==> src/rtl/main_ctrl_pkg.sv <==
// Shared encodings for the multicycle main control FSM: states, opcodes,
// ALU/PC/operand-select codes and the bundled control word.
package main_ctrl_pkg;

  typedef enum logic [3:0] {
    FETCH     = 4'd0,
    DECODE    = 4'd1,
    MEM_ADDR  = 4'd2,
    MEM_READ  = 4'd3,
    MEM_WB    = 4'd4,
    MEM_WRITE = 4'd5,
    R_EXEC    = 4'd6,
    R_WB      = 4'd7,
    BRANCH    = 4'd8,
    JUMP      = 4'd9,
    ADDI_EXEC = 4'd10,
    ADDI_WB   = 4'd11,
    TRAP      = 4'd12
  } state_t;

  localparam logic [5:0] OP_RTYPE = 6'b000000;
  localparam logic [5:0] OP_LW    = 6'b100011;
  localparam logic [5:0] OP_SW    = 6'b101011;
  localparam logic [5:0] OP_BEQ   = 6'b000100;
  localparam logic [5:0] OP_ADDI  = 6'b001000;
  localparam logic [5:0] OP_J     = 6'b000010;

  localparam logic [1:0] ALU_ADD   = 2'b00;
  localparam logic [1:0] ALU_SUB   = 2'b01;
  localparam logic [1:0] ALU_FUNCT = 2'b10;

  localparam logic [1:0] PC_ALU    = 2'b00;
  localparam logic [1:0] PC_ALUOUT = 2'b01;
  localparam logic [1:0] PC_JUMP   = 2'b10;

  localparam logic [1:0] SRCB_REGB  = 2'b00;
  localparam logic [1:0] SRCB_FOUR  = 2'b01;
  localparam logic [1:0] SRCB_IMM   = 2'b10;
  localparam logic [1:0] SRCB_SHIFT = 2'b11;

  typedef struct packed {
    logic       pcwrite;
    logic       pcwritecond;
    logic       iord;
    logic       memread;
    logic       memwrite;
    logic       irwrite;
    logic       memtoreg;
    logic       regwrite;
    logic       regdst;
    logic       alusrca;
    logic [1:0] aluopt;
    logic [1:0] pcsource;
    logic [1:0] alusrcb;
  } ctrl_t;

endpackage

==> src/rtl/main_ctrl_decode.sv <==
// Combinational map from the registered FSM state to datapath controls;
// only the FETCH write enables look at mem_ready.
module main_ctrl_decode
  import main_ctrl_pkg::*;
(
  input  state_t state,
  input  logic   mem_ready,
  input  logic   rst_n,
  output ctrl_t  ctrl
);

  always_comb begin
    ctrl = '0;
    case (state)
      FETCH: begin
        ctrl.memread = 1'b1;
        ctrl.alusrcb = SRCB_FOUR;
        ctrl.aluopt  = ALU_ADD;
        ctrl.pcsource = PC_ALU;
        ctrl.pcwrite = mem_ready;
        ctrl.irwrite = mem_ready;
      end
      DECODE: begin
        ctrl.alusrcb = SRCB_SHIFT;
        ctrl.aluopt  = ALU_ADD;
      end
      MEM_ADDR, ADDI_EXEC: begin
        ctrl.alusrca = 1'b1;
        ctrl.alusrcb = SRCB_IMM;
        ctrl.aluopt  = ALU_ADD;
      end
      MEM_READ: begin
        ctrl.memread = 1'b1;
        ctrl.iord    = 1'b1;
      end
      MEM_WRITE: begin
        ctrl.memwrite = 1'b1;
        ctrl.iord     = 1'b1;
      end
      MEM_WB: begin
        ctrl.regwrite = 1'b1;
        ctrl.memtoreg = 1'b1;
      end
      R_EXEC: begin
        ctrl.alusrca = 1'b1;
        ctrl.alusrcb = SRCB_REGB;
        ctrl.aluopt  = ALU_FUNCT;
      end
      R_WB: begin
        ctrl.regwrite = 1'b1;
        ctrl.regdst   = 1'b1;
      end
      BRANCH: begin
        ctrl.alusrca     = 1'b1;
        ctrl.alusrcb     = SRCB_REGB;
        ctrl.aluopt      = ALU_SUB;
        ctrl.pcwritecond = 1'b1;
        ctrl.pcsource    = PC_ALUOUT;
      end
      JUMP: begin
        ctrl.pcwrite  = 1'b1;
        ctrl.pcsource = PC_JUMP;
      end
      ADDI_WB: begin
        ctrl.regwrite = 1'b1;
      end
      default: ctrl = '0;
    endcase

    // The reset state is FETCH, which would otherwise drive a memory read
    if (!rst_n) begin
      ctrl.pcwrite     = 1'b0;
      ctrl.pcwritecond = 1'b0;
      ctrl.memread     = 1'b0;
      ctrl.memwrite    = 1'b0;
      ctrl.irwrite     = 1'b0;
      ctrl.regwrite    = 1'b0;
    end
  end

endmodule

==> src/rtl/main_control_fsm.sv <==
// Multicycle main control unit: state register, next-state logic and the
// sticky illegal-opcode flag; output decoding lives in main_ctrl_decode.
module main_control_fsm
  import main_ctrl_pkg::*;
#(
  parameter bit TRAP_ON_ILLEGAL = 1'b1
) (
  input  logic       clk,
  input  logic       rst_n,
  input  logic [5:0] opcode,
  input  logic       mem_ready,
  output logic [1:0] ALUopt,
  output logic       PCWrite,
  output logic       PCWriteCond,
  output logic       IorD,
  output logic       MemRead,
  output logic       MemWrite,
  output logic       IRWrite,
  output logic       MemtoReg,
  output logic       RegWrite,
  output logic       RegDst,
  output logic       ALUSrcA,
  output logic [1:0] PCSource,
  output logic [1:0] ALUSrcB,
  output logic       illegal,
  output logic [3:0] state
);

  state_t state_q;
  logic   illegal_q;
  ctrl_t  ctrl;

  // MEM_ADDR relies on opcode still holding the IR field latched during FETCH
  always_ff @(posedge clk or negedge rst_n) begin
    if (!rst_n) begin
      state_q   <= FETCH;
      illegal_q <= 1'b0;
    end else begin
      case (state_q)
        FETCH:     if (mem_ready) state_q <= DECODE;
        DECODE: begin
          case (opcode)
            OP_LW, OP_SW: state_q <= MEM_ADDR;
            OP_RTYPE:     state_q <= R_EXEC;
            OP_BEQ:       state_q <= BRANCH;
            OP_J:         state_q <= JUMP;
            OP_ADDI:      state_q <= ADDI_EXEC;
            default: begin
              if (TRAP_ON_ILLEGAL) begin
                state_q   <= TRAP;
                illegal_q <= 1'b1;
              end else begin
                state_q <= FETCH;
              end
            end
          endcase
        end
        MEM_ADDR:  state_q <= (opcode == OP_SW) ? MEM_WRITE : MEM_READ;
        MEM_READ:  if (mem_ready) state_q <= MEM_WB;
        MEM_WRITE: if (mem_ready) state_q <= FETCH;
        MEM_WB:    state_q <= FETCH;
        R_EXEC:    state_q <= R_WB;
        R_WB:      state_q <= FETCH;
        BRANCH:    state_q <= FETCH;
        JUMP:      state_q <= FETCH;
        ADDI_EXEC: state_q <= ADDI_WB;
        ADDI_WB:   state_q <= FETCH;
        TRAP:      state_q <= TRAP;
        default:   state_q <= FETCH;
      endcase
    end
  end

  main_ctrl_decode u_decode (
    .state     (state_q),
    .mem_ready (mem_ready),
    .rst_n     (rst_n),
    .ctrl      (ctrl)
  );

  assign PCWrite     = ctrl.pcwrite;
  assign PCWriteCond = ctrl.pcwritecond;
  assign IorD        = ctrl.iord;
  assign MemRead     = ctrl.memread;
  assign MemWrite    = ctrl.memwrite;
  assign IRWrite     = ctrl.irwrite;
  assign MemtoReg    = ctrl.memtoreg;
  assign RegWrite    = ctrl.regwrite;
  assign RegDst      = ctrl.regdst;
  assign ALUSrcA     = ctrl.alusrca;
  assign ALUopt      = ctrl.aluopt;
  assign PCSource    = ctrl.pcsource;
  assign ALUSrcB     = ctrl.alusrcb;
  assign illegal     = illegal_q;
  assign state       = state_q;

endmodule

==> config.mk <==
export PLATFORM = asap7
export DESIGN_NAME = main_control_fsm
export DESIGN_NICKNAME = d
export VERILOG_FILES = /design/src/rtl/main_ctrl_pkg.sv /design/src/rtl/main_ctrl_decode.sv /design/src/rtl/main_control_fsm.sv
export SDC_FILE = /design/constraint.sdc
export NUM_CORES = 1
export LEC_CHECK = 0
export ABC_AREA = 1
export BUFFER_PORTS_ARGS = -buffer_cell BUFx4_ASAP7_75t_R
export CORE_MARGIN = 1.5
export CORE_UTILIZATION = 50
export CORNER = WC
export CTS_CLUSTER_DIAMETER = 40
export DETAILED_ROUTE_END_ITERATION = 8
export PLACE_DENSITY = 0.79
export SLEW_MARGIN = 30
export SYNTH_ARGS = -nofsm -noshare
export SYNTH_HDL_FRONTEND = slang
export SYNTH_SLANG_ARGS = --single-unit
==> constraint.sdc <==
# times in ps, capacitances in fF
create_clock -name clk -period 1040 [get_ports clk]
set_input_delay 52 -clock clk [delete_from_list [all_inputs] [get_ports clk]]
set_output_delay 52 -clock clk [all_outputs]
set_load 1 [all_outputs]
; Word-level counts from Yosys, hierarchy flattened
; Cells that the tools add are included.
[word_totals]
elab_cells = 56
output_inout_bits = 21
reg_bits = 5
[classes]
n_mux = 22
n_bitwise = 1
reduce_logical = 11
n_eq_ne = 20
[op_table]
columns = op, count
row1 = 4-bit one-hot mux with 8 select lines, 1
row2 = "4-bit equality test, second input constant", 5
row3 = 4-bit one-hot mux with 5 select lines, 1
row4 = "4-bit by 3-bit equality test with 1-bit output, second input constant", 4
row5 = "6-bit equality test, second input constant", 2
row6 = 4-bit 2-to-1 mux, 3
row7 = 1-bit 2-to-1 mux, 10
row8 = "4-bit by 2-bit equality test with 1-bit output, second input constant", 2
row9 = 2-bit one-hot mux with 2 select lines, 2
row10 = 2-bit OR reduction, 4
row11 = "6-bit by 2-bit equality test with 1-bit output, second input constant", 1
row12 = "6-bit by 3-bit equality test with 1-bit output, second input constant", 1
row13 = "6-bit by 4-bit equality test with 1-bit output, second input constant", 1
row14 = 6-bit logical NOT, 1
row15 = 3-bit 2-to-1 mux, 2
row16 = "2-bit inequality test, second input constant", 3
row17 = 2-bit one-hot mux with 3 select lines, 1
row18 = 6-bit OR reduction, 1
row19 = "4-bit by 1-bit equality test with 1-bit output, second input constant", 1
row20 = 4-bit logical NOT, 1
row21 = 4-bit OR reduction, 1
row22 = 3-bit AND reduction, 1
row23 = 3-bit OR reduction, 1
row24 = 2-bit 2-to-1 mux, 1
row25 = 3 further kinds, 3

; Depth between registers and ports, before layout
; Gate-level depths: netlist of run 1.
[logic_depth]
ltp_word = 4
mapped_depth = 8

; Hierarchy
; A second synthesis of run 1 with hierarchy kept.
[unflattened]
cells_unflattened = 113
hier_area_um2 = 11.897
[by_module_without_submodules]
columns = mod, cells_per_inst, area_per_inst_um2, instances
row1 = main_control_fsm, 75, 8.558, 1
row2 = main_ctrl_decode, 38, 3.339, 1

; Worst setup path after synthesis of run 1
; No wires, ideal clock.
[synth_path]
path_type = register to output
from = register state_q[2] (netlist: state[2])
to = output PCWrite
t_required_ps = 988.0
path_slack_ps = 656.8
stages_incl_launch_ff = 7
t_arrival_ps = 331.2
path_cell_list = DFFASRHQNx1 NAND2x2 INVx1 NAND2x2 INVx1 AND3x2 AO21x1
[synth_between]
elab_chain_len = 3
elab_cells_between_ends = 4
cone_classes = eq/ne (1) / mux (2) / reduce/logical (1)
[synth_lines]
columns = element, line_no
row1 = "start, declared", main_control_fsm.sv:29  ; state_t state_q;
row2 = "start signal, assigned", main_control_fsm.sv:58  ; MEM_ADDR: state_q <= (opcode == OP_SW) ? MEM_WRITE : MEM_READ;
row3 = 4-bit equality test / 4-bit logical NOT (equally long branches), main_ctrl_decode.sv:14  ; case (state)
row4 = 1-bit one-hot mux with 2 select lines (*), main_ctrl_decode.sv:14
row5 = 2-bit 2-to-1 mux (*), main_ctrl_decode.sv:71  ; if (!rst_n) begin
row6 = "end, declared", main_control_fsm.sv:13  ; output logic PCWrite,
; Mark *: on every way between the ends. The rest lies on a longest branch, timed or not.

; Final worst setup path of run 1
; Same ends and word-level chain as after synthesis.

==> results.toml, run 1 <==
[critical_path]
worstPathMaxFanout = 7
slowest_stage = "DFFASRHQNx1"
crit_type = "flip-flop to output pin"
required_ps = 988
slowest_delay_ps = 136
cp-start-kind = "flip-flop"
r2r-start = "state[2]"
crit_chain = "NAND2x2, INVx1, NAND2x2, INVx1, AND3x2, AO21x1, BUFx4"
arrival_ps = 434
r2r_cells = 7
rrSetupSlack_ps = 646
rr_endpoint = "state[0]"
worst_setup_path_end_kind = "output pin"

[route]
drt-initial-drc-count = 20
ant_nets = 0
vias_per_cell = 4.988
drt_drc_violations_left = 0
dr.pass1.iters = 4
drt_wl_total_um = 205
wl_per_cell_um = 1.273
vias = 803

[clock_tree]
cts.sinks = 5
htreeDepth = 1
tritoncts = "done"
insertion_delay_ps = 52
postCtsSetupBuffers = 0
cts.clk_slew.worst_paths_ps = 19
root_buffer = "BUFx2"
cts_buffers = 3
clk_path_buf_depth = 2

[grt]
grt_pass1_wl_um = 351
grt_max_degree = 12
overflow = 0
grt_usage = 0.04844
grt_pass1_vias = 815

[floorplan]
dieHeight_um = 7.482
io_pins = 30
core_um2 = 19.13
chipWidth_um = 7.482
die_area_um2 = 55.98
rows = 16
initial_core_util = 0.5252

[logic_synthesis]
postSynthAreaPerCell_um2 = 0.1092
synth-xor-area-share = 0
synthSimpleGateAreaFrac = 0.5239
ys_types = 24
netlist_instances = 92
synth_compound_area_frac = 0.1771
yosysWarnings = 1
synth_top_cell_area_share = 0.1887
synth_seq_cells = 5
synth_ff_type = "DFFASRHQNx1"
synth_comb_area_leader = "simple AND/OR/NAND/NOR gates"
synth_seq_area_share = 0.1887
yosysMostFrequentCell = "NOR2x1"
synth_area_leaders = "DFFASRHQNx1 19%, NOR2x1 13%, NAND2x1 8.7%, NAND2x2 8.7%, INVx1 6.1%"
mappedNetlistArea_um2 = 10.05
synth_fa_ha_area_frac = 0
async_flop_share = 1.000
yosysTopAreaCell = "DFFASRHQNx1"
synthTopCellsByCount = "15 x NOR2x1, 14 x INVx1, 10 x NAND2x1, 6 x NAND2x2"

[timing]
layout_min_cycle_time_ps = 486.3
clock_skew_ps = 2.728
rsz0062_at_grt = "false"
tightest_slew_ps = 121.6
setup_violations = 0
hold_violations = 0
drv_slew = 0
tns_ps = 0
relSlewSlack = 0.6201
fmax_ghz = 2.057
fin_crit_sh = 0.4676

[outcome]
status = "finished, final reports clean"

[place]
place_inst = 156
portBuffers = 29
routabilityCongestion = 0.5137
place.detailed.hpwl_um = 186.7

[pwr]
power.leakage_nw = 197.0
cellPowerDensity_nw_per_um2 = 4176
ir_drop_v = 0.001619

[min_path]
min_path_type = "input pin to async pin"

[finish]
stdcell_count = 161
area_growth_pct = 43.39
antenna_cells = 0
fin_nets = 139
drive_above_1_share = 0.4419

[job]
maxCapViolations = 0
## flip-flops by register name, summed over array words and instances, names as in the netlist
register  cells
state         4
illegal       1
## routing by layer
layer	GRT usage	routed length, um
M6	0	0
M3	0.09693	97
M4	0.01593	18
M2	0.09385	79
M7	0	0
M5	0.02946	10
## logic make-up after synthesis
family                 count (synthesis)
other                                  1
AO/OA/AOI/OAI                         16
buffers and inverters                 20
AND/OR/NAND/NOR                       50
flip-flops                             5
## cell type report
type / instances / area, um^2
fill: 114 / 4.724
inverter: 19 / 0.9914
tie: 5 / 0.2187
clock buffer: 4 / 0.2916
timing repair buffer: 30 / 3.033
multi-input combinational: 66 / 7.042
sequential: 5 / 1.895
tap: 32 / 0.9331
## worst max-delay path: cells and delay by family, from the launching register on
kind	cells	cell delay, ps
DFF	1	136
buffers and inverters	3	92
AOI/OAI and AO/OA	1	32
and+or+nand+nor	3	121
## power by group
group | switching [mW] | total (mW) | internal [mW] | leakage (nW)
Sequential | 0.00381 | 0.0103 | 0.00651 | 11.6
Combinational | 0.0238 | 0.0450 | 0.0211 | 182
Clock | 0.00183 | 0.00483 | 0.00299 | 3.77
Total | 0.0294 | 0.0602 | 0.0306 | 197
## cells in the final DEF (no fill, tap or decap)
cell type,instances
NOR2x1,15
AND3x1,2
OA21x2,2
AND3x2,1
NOR2x2,4
INVx3,1
BUFx2,5
AOI21x1,3
AO21x1,5
NAND3x1,3
INVx5,1
INVx1,14
INVx4,1
OAI21x1,5
NAND2x1,10
NAND2x2,6
DFFASRHQNx1,5
TIEHIx1,5
OR3x1,3
OR2x2,1
INVx2,2
BUFx4,29
AND2x2,4
AOI221x1,1
NOR3x1,1
## per-stage QoR
stage	hold WS, ps	power [mW]	worst slack, ps	util	cell area, um^2
after global routing	22.03	0.06340	536.1	0.7530	14.41
after detailed placement	58.26	0.05599	612.0	0.7340	14.04
final	24.25	0.06016	553.7	0.7530	14.41
after global placement	58.43	0.05571	616.1	0.7340	14.04
after CTS	1.053	0.06087	552.7	0.7492	14.33
after floorplan	23.75	0.04136	656.8	-	10.22
## worst max path at each step
stage	startpoint	end	slack (ps)	depth (start not counted)
after global routing	state[2]	PCWrite	536	7
after CTS	state[2]	PCWrite	553	7
final	state[2]	PCWrite	554	7
after detailed placement	state[2]	PCWrite	612	7
after global placement	state[2]	PCWrite	616	7
after floorplan	state[2]	PCWrite	657	6
## timing repair
item	CTS	global route
hold buffers	0	1
hold endpoints to repair	0	3
gates resized for setup	0	0
Note: power is estimated with default switching activity, not from simulation.
==> inputs of run 2 (changes only) <==
CORE_UTILIZATION = 45   (was 50)
PLACE_DENSITY = 0.75   (was 0.79)
clock period = 440 ps   (was 1040 ps; I/O delays follow)
==> results.toml, run 2 (synthesis gave the netlist of run 1 again) <==
[outcome]
status = "finished, final reports clean"

[finish]
drive_above_1_share = 0.4586
antenna_cells = 0
layout_commonest_cell = "BUFx4"
area_growth_pct = 46.87
layout_common_cells = "29 x BUFx4, 15 x NOR2x1, 14 x INVx1"
largest_reg_flops = 4
stdcell_count = 167
fin_nets = 143

[job]
maxCapViolations = 0

[timing]
fmax_ghz = 2.411
clock_skew_ps = 2.553
tightest_slew_ps = 111.8
tns_ps = 0
relSlewSlack = 0.6508
fin_crit_sh = 0.9427
rsz0062_at_grt = "false"
hold_violations = 0
drv_slew = 0
setup_violations = 0
layout_min_cycle_time_ps = 414.8
worst_slack_ps = 25.22

[critical_path]
arrival_ps = 393
cp-start-kind = "flip-flop"
crit_chain = "NAND2x1, INVx1, NAND2x2, INVx1, AND3x2, AO21x1, BUFx4"
slowest_stage = "DFFASRHQNx1"
slowest_delay_ps = 132
critPathMostFrequentCell = "INVx1"
required_ps = 418
worst_setup_path_end_kind = "output pin"
crit_type = "flip-flop to output pin"
worstPathMaxFanout = 4

[pwr]
p_switching_mw = 0.07092
power.leakage_nw = 201.0
power_mw = 0.1458
internal_power_mw = 0.07472
clkPwrFrac = 0.078
p_seq_frac = 0.148
sw_frac_of_total = 0.4863
cellPowerDensity_nw_per_um2 = 9884
ir_drop_v = 0.003888
pwr-share-comb = 0.774

[grt]
grt_max_degree = 8
grt_usage = 0.04685
overflow = 0
grt_pass1_vias = 826
grt_pass1_wl_um = 353

[place]
place.detailed.hpwl_um = 195.3
dp_slack_ps = 37.93
place_inst = 159
portBuffers = 29
routabilityCongestion = 0.4731

[route]
drt-m2-wl_um = 80
vias = 839
vias_per_cell = 5.024
dr.pass1.iters = 2
wl_per_cell_um = 1.293
dr_wl_m4_um = 24
drt_wl_total_um = 216
dr_wl_m3_um = 103
drt_drc_violations_left = 0
drt-initial-drc-count = 16
ant_nets = 0

[min_path]
min_path_type = "input pin to async pin"

[floorplan]
rows = 17
core_um2 = 21.56
io_pins = 30
die_area_um2 = 59.66
chipWidth_um = 7.724
initial_core_util = 0.4659
dieHeight_um = 7.724

[clock_tree]
cts.clk_slew.worst_paths_ps = 19
insertion_delay_ps = 52
cts_buffers = 3
root_buffer = "BUFx2"
clk_path_buf_depth = 2
cts.sinks = 5
htreeDepth = 1
tritoncts = "done"
-- run 2: cell type report --
type	instances	area (um^2)
clock buffers	4	0.2916
well taps	34	0.9914
fillers	145	6.809
flip-flops and latches	5	1.895
inverters	19	0.9914
tie cells	5	0.2187
repair buffers	34	3.324
multi-input cells	66	7.042
-- run 2: final timing paths --
check,startpoint,endpoint,slack [ps],cells after the start
worst min-delay path,rst_n,state[1],28,3
worst min register to register,illegal,illegal,81,1
max in group asynchronous,rst_n,state[3],395,3
worst max-delay path,state[0],PCWrite,25,7
min in group clk,mem_ready,state[0],30,4
worst max register to register,state[2],state[0],53,9
-- run 2: worst max-delay path, delay by kind of cell, from the launching register on --
family / cells / cell delay, ps
compound gates: 1 / 32
simple gates: 3 / 89
buf+inv: 3 / 86
flops: 1 / 132
-- run 2: per-layer routing --
layer  GRT usage  up-vias  part of all wire
M7             0        -                 0
M6             0        0                 0
M5       0.02135        0             0.032
M4       0.01959        9              0.11
M3        0.1003       45              0.48
M2       0.08637      426              0.37
M1             -      359                 -
-- run 2: repair_timing --
action                                  in CTS  in global routing
setup buffers                                2                  0
hold buffers                                 2                  0
endpoints found under the setup margin       1                  0
resized for setup                            0                  0
endpoints found under the hold margin        5                  0
-- run 2: stage by stage --
| stage | hold slack [ps] | area [um^2] | util |
|---|---|---|---|
| floorplan | -6.248 | 10.22 | - |
| global placement | 28.30 | 14.17 | 0.6572 |
| detailed placement | 28.51 | 14.17 | 0.6572 |
| CTS | 28.25 | 14.76 | 0.6842 |
| global route | 27.24 | 14.76 | 0.6842 |
| finish | 27.52 | 14.76 | 0.6842 |
-- run 2: power groups by stage --
| stage | registers (mW) | logic (mW) | clock network [mW] |
|---|---|---|---|
| floorplan | 0.0242 | 0.0734 | 0 |
| global placement | 0.0245 | 0.109 | 0 |
| detailed placement | 0.0247 | 0.109 | 0 |
| CTS | 0.0216 | 0.114 | 0.0115 |
| global route | 0.0220 | 0.119 | 0.0121 |
| finish | 0.0216 | 0.113 | 0.0113 |
==> inputs of run 3 (changes only) <==
CORE_ASPECT_RATIO = 0.7   (was not set)
CORE_UTILIZATION = 46   (was 45)
MAX_ROUTING_LAYER = M5   (was not set)
SYNTH_HIERARCHICAL = 1   (was not set)
SYNTH_MINIMUM_KEEP_SIZE = 0   (was not set)
==> results.toml, run 3 <==
[outcome]
status = "finished, final reports clean"

[pwr]
power_mw = 0.1430
power.leakage_nw = 212.4
cellPowerDensity_nw_per_um2 = 8762
ir_drop_v = 0.001571

[logic_synthesis]
synth_seq_cells = 5
mappedNetlistArea_um2 = 11.90
yosysMostFrequentCell = "NAND2x1"
synth_seq_area_share = 0.1593
ys_types = 23
netlist_instances = 113
postSynthAreaPerCell_um2 = 0.1053
yosysTopAreaCell = "NAND2x1"
synth_top_cell_area_share = 0.1618
synth_area_leaders = "NAND2x1 16%, DFFASRHQNx1 16%, NOR2x1 14%, NAND3x1 9.4%, INVx1 7.0%"
async_flop_share = 1.000
synth_ff_type = "DFFASRHQNx1"
synthTopCellsByCount = "22 x NAND2x1, 19 x INVx1, 19 x NOR2x1"
yosysWarnings = 33

[clock_tree]
htreeDepth = 1
tritoncts = "done"
clk_path_buf_depth = 2
insertion_delay_ps = 53
cts_buffers = 3
cts.clk_slew.worst_paths_ps = 20
cts.sinks = 5
root_buffer = "BUFx2"

[route]
dr_wl_m3_um = 116
routed.top_layer = "M5"
dr.pass1.iters = 1
drt_wl_total_um = 257
wl_per_cell_um = 1.404
vias = 1024
drt-m2-wl_um = 105
ant_nets = 0
drt_drc_violations_left = 0
drt-initial-drc-count = 0
vias_per_cell = 5.596
dr_wl_m4_um = 20

[finish]
area_growth_pct = 37.14
drive_above_1_share = 0.3856
fin_util = 0.6661
layout_commonest_cell = "BUFx4"
largest_reg_flops = 4
layout_common_cells = "29 x BUFx4, 22 x NAND2x1, 19 x INVx1, 19 x NOR2x1"
antenna_cells = 0
fin_nets = 163

[critical_path]
required_ps = 418
worst_setup_path_end_kind = "output pin"
worstPathMaxFanout = 7
crit_type = "flip-flop to output pin"
arrival_ps = 379
r2r_cells = 7
cp-start-kind = "flip-flop"

[timing]
fmax_ghz = 2.495
fin_crit_sh = 0.9111
tns_ps = 0
worst_slack_ps = 39.14
rsz0062_at_grt = "false"
drv_slew = 0
setup_violations = 0
hold_violations = 0
layout_min_cycle_time_ps = 400.9
relSlewSlack = 0.6917
clock_skew_ps = 3.489
tightest_slew_ps = 98.64

[grt]
grt_pass1_vias = 966
grt_usage = 0.06645
grt_pass1_wl_um = 422
overflow = 0
grt_max_degree = 9

[place]
portBuffers = 29
dp_slack_ps = 48.38
place.detailed.hpwl_um = 228.6
routabilityCongestion = 0.4912

[floorplan]
core_um2 = 24.49
initial_core_util = 0.4857
die_area_um2 = 65.86
rows = 15
chipWidth_um = 9.078
io_pins = 30
dieHeight_um = 7.255

[job]
maxCapViolations = 0

[min_path]
min_path_type = "input pin to async pin"
## run 3: changes by cell type in the layout (fill, tap and decap cells not counted), moves of 3 or more
cell     change
INVx1        +5
AOI21x1      +4
NOR2x1       +4
AND2x2       +3
NAND2x2      -3
NAND2x1     +12
AO21x1       -4
OR3x1        -3
NAND3x1      +4
INVx2        +3
NOR2x2       -3
## run 3: worst paths after layout
kind / start / to / slack [ps]
max: state[1] / PCSource[0] / 39
min: rst_n / state[0] / 26
max reg2reg: state[2] / state[2] / 71
min reg2reg: illegal / illegal / 83
max in group asynchronous: rst_n / state[2] / 396
min in group clk: mem_ready / state[1] / 32
## run 3: worst max-delay path, stage by stage, from the launching register on
cell and delay [ps]:
DFFASRHQNx1 126, INVx4 38, NOR2x1 42, NAND2x1 47, INVx1 26, BUFx4 44
## run 3: final cells by class
type | instances | area (um^2)
clock buffer | 4 | 0.2916
fill | 164 | 8.179
inverter | 26 | 1.356
multi-input combinational | 79 | 8.267
sequential | 5 | 1.895
tap | 30 | 0.8748
tie | 5 | 0.2187
timing repair buffer | 34 | 3.412
## run 3: per-stage QoR
step	std cells	hold WS [ps]	instance area [um^2]
global route	183	27.16	16.32
detailed placement	174	28.10	15.57
global placement	174	28.03	15.57
finish	183	26.18	16.32
CTS	180	25.97	16.01
floorplan	117	-6.248	12.07
## run 3: logic make-up after synthesis
logic type	count (synthesis)	synth area share
compound gates	16	0.1569
flops	5	0.1593
other cells	1	0.003676
buf+inv	28	0.1422
xor+xnor	1	0.01348
simple gates	62	0.5245
## run 3: per-layer routing
layer / up-vias / track usage
M4: 26 / 0.01601
M7: - / -
M6: 0 / -
M2: 526 / 0.1200
M1: 413 / -
M5: 0 / 0.02024
M3: 59 / 0.09305
## run 3: timing repair
| action | CTS | global route |
|---|---|---|
| hold buffers | 2 | 0 |
| endpoints found under the hold margin | 5 | 0 |
| gates resized for setup | 0 | 0 |
| setup buffers | 0 | 3 |
| endpoints found under the setup margin | 0 | 2 |
## run 3: report_power, final
| group | total (mW) | leakage (nW) | switching (mW) | internal (mW) |
|---|---|---|---|---|
| clock | 0.0114 | 3.77 | 0.00428 | 0.00707 |
| sequential | 0.0181 | 11.7 | 0.00373 | 0.0143 |
| combinational | 0.114 | 197 | 0.0628 | 0.0506 |
| total | 0.143 | 212 | 0.0708 | 0.0720 |
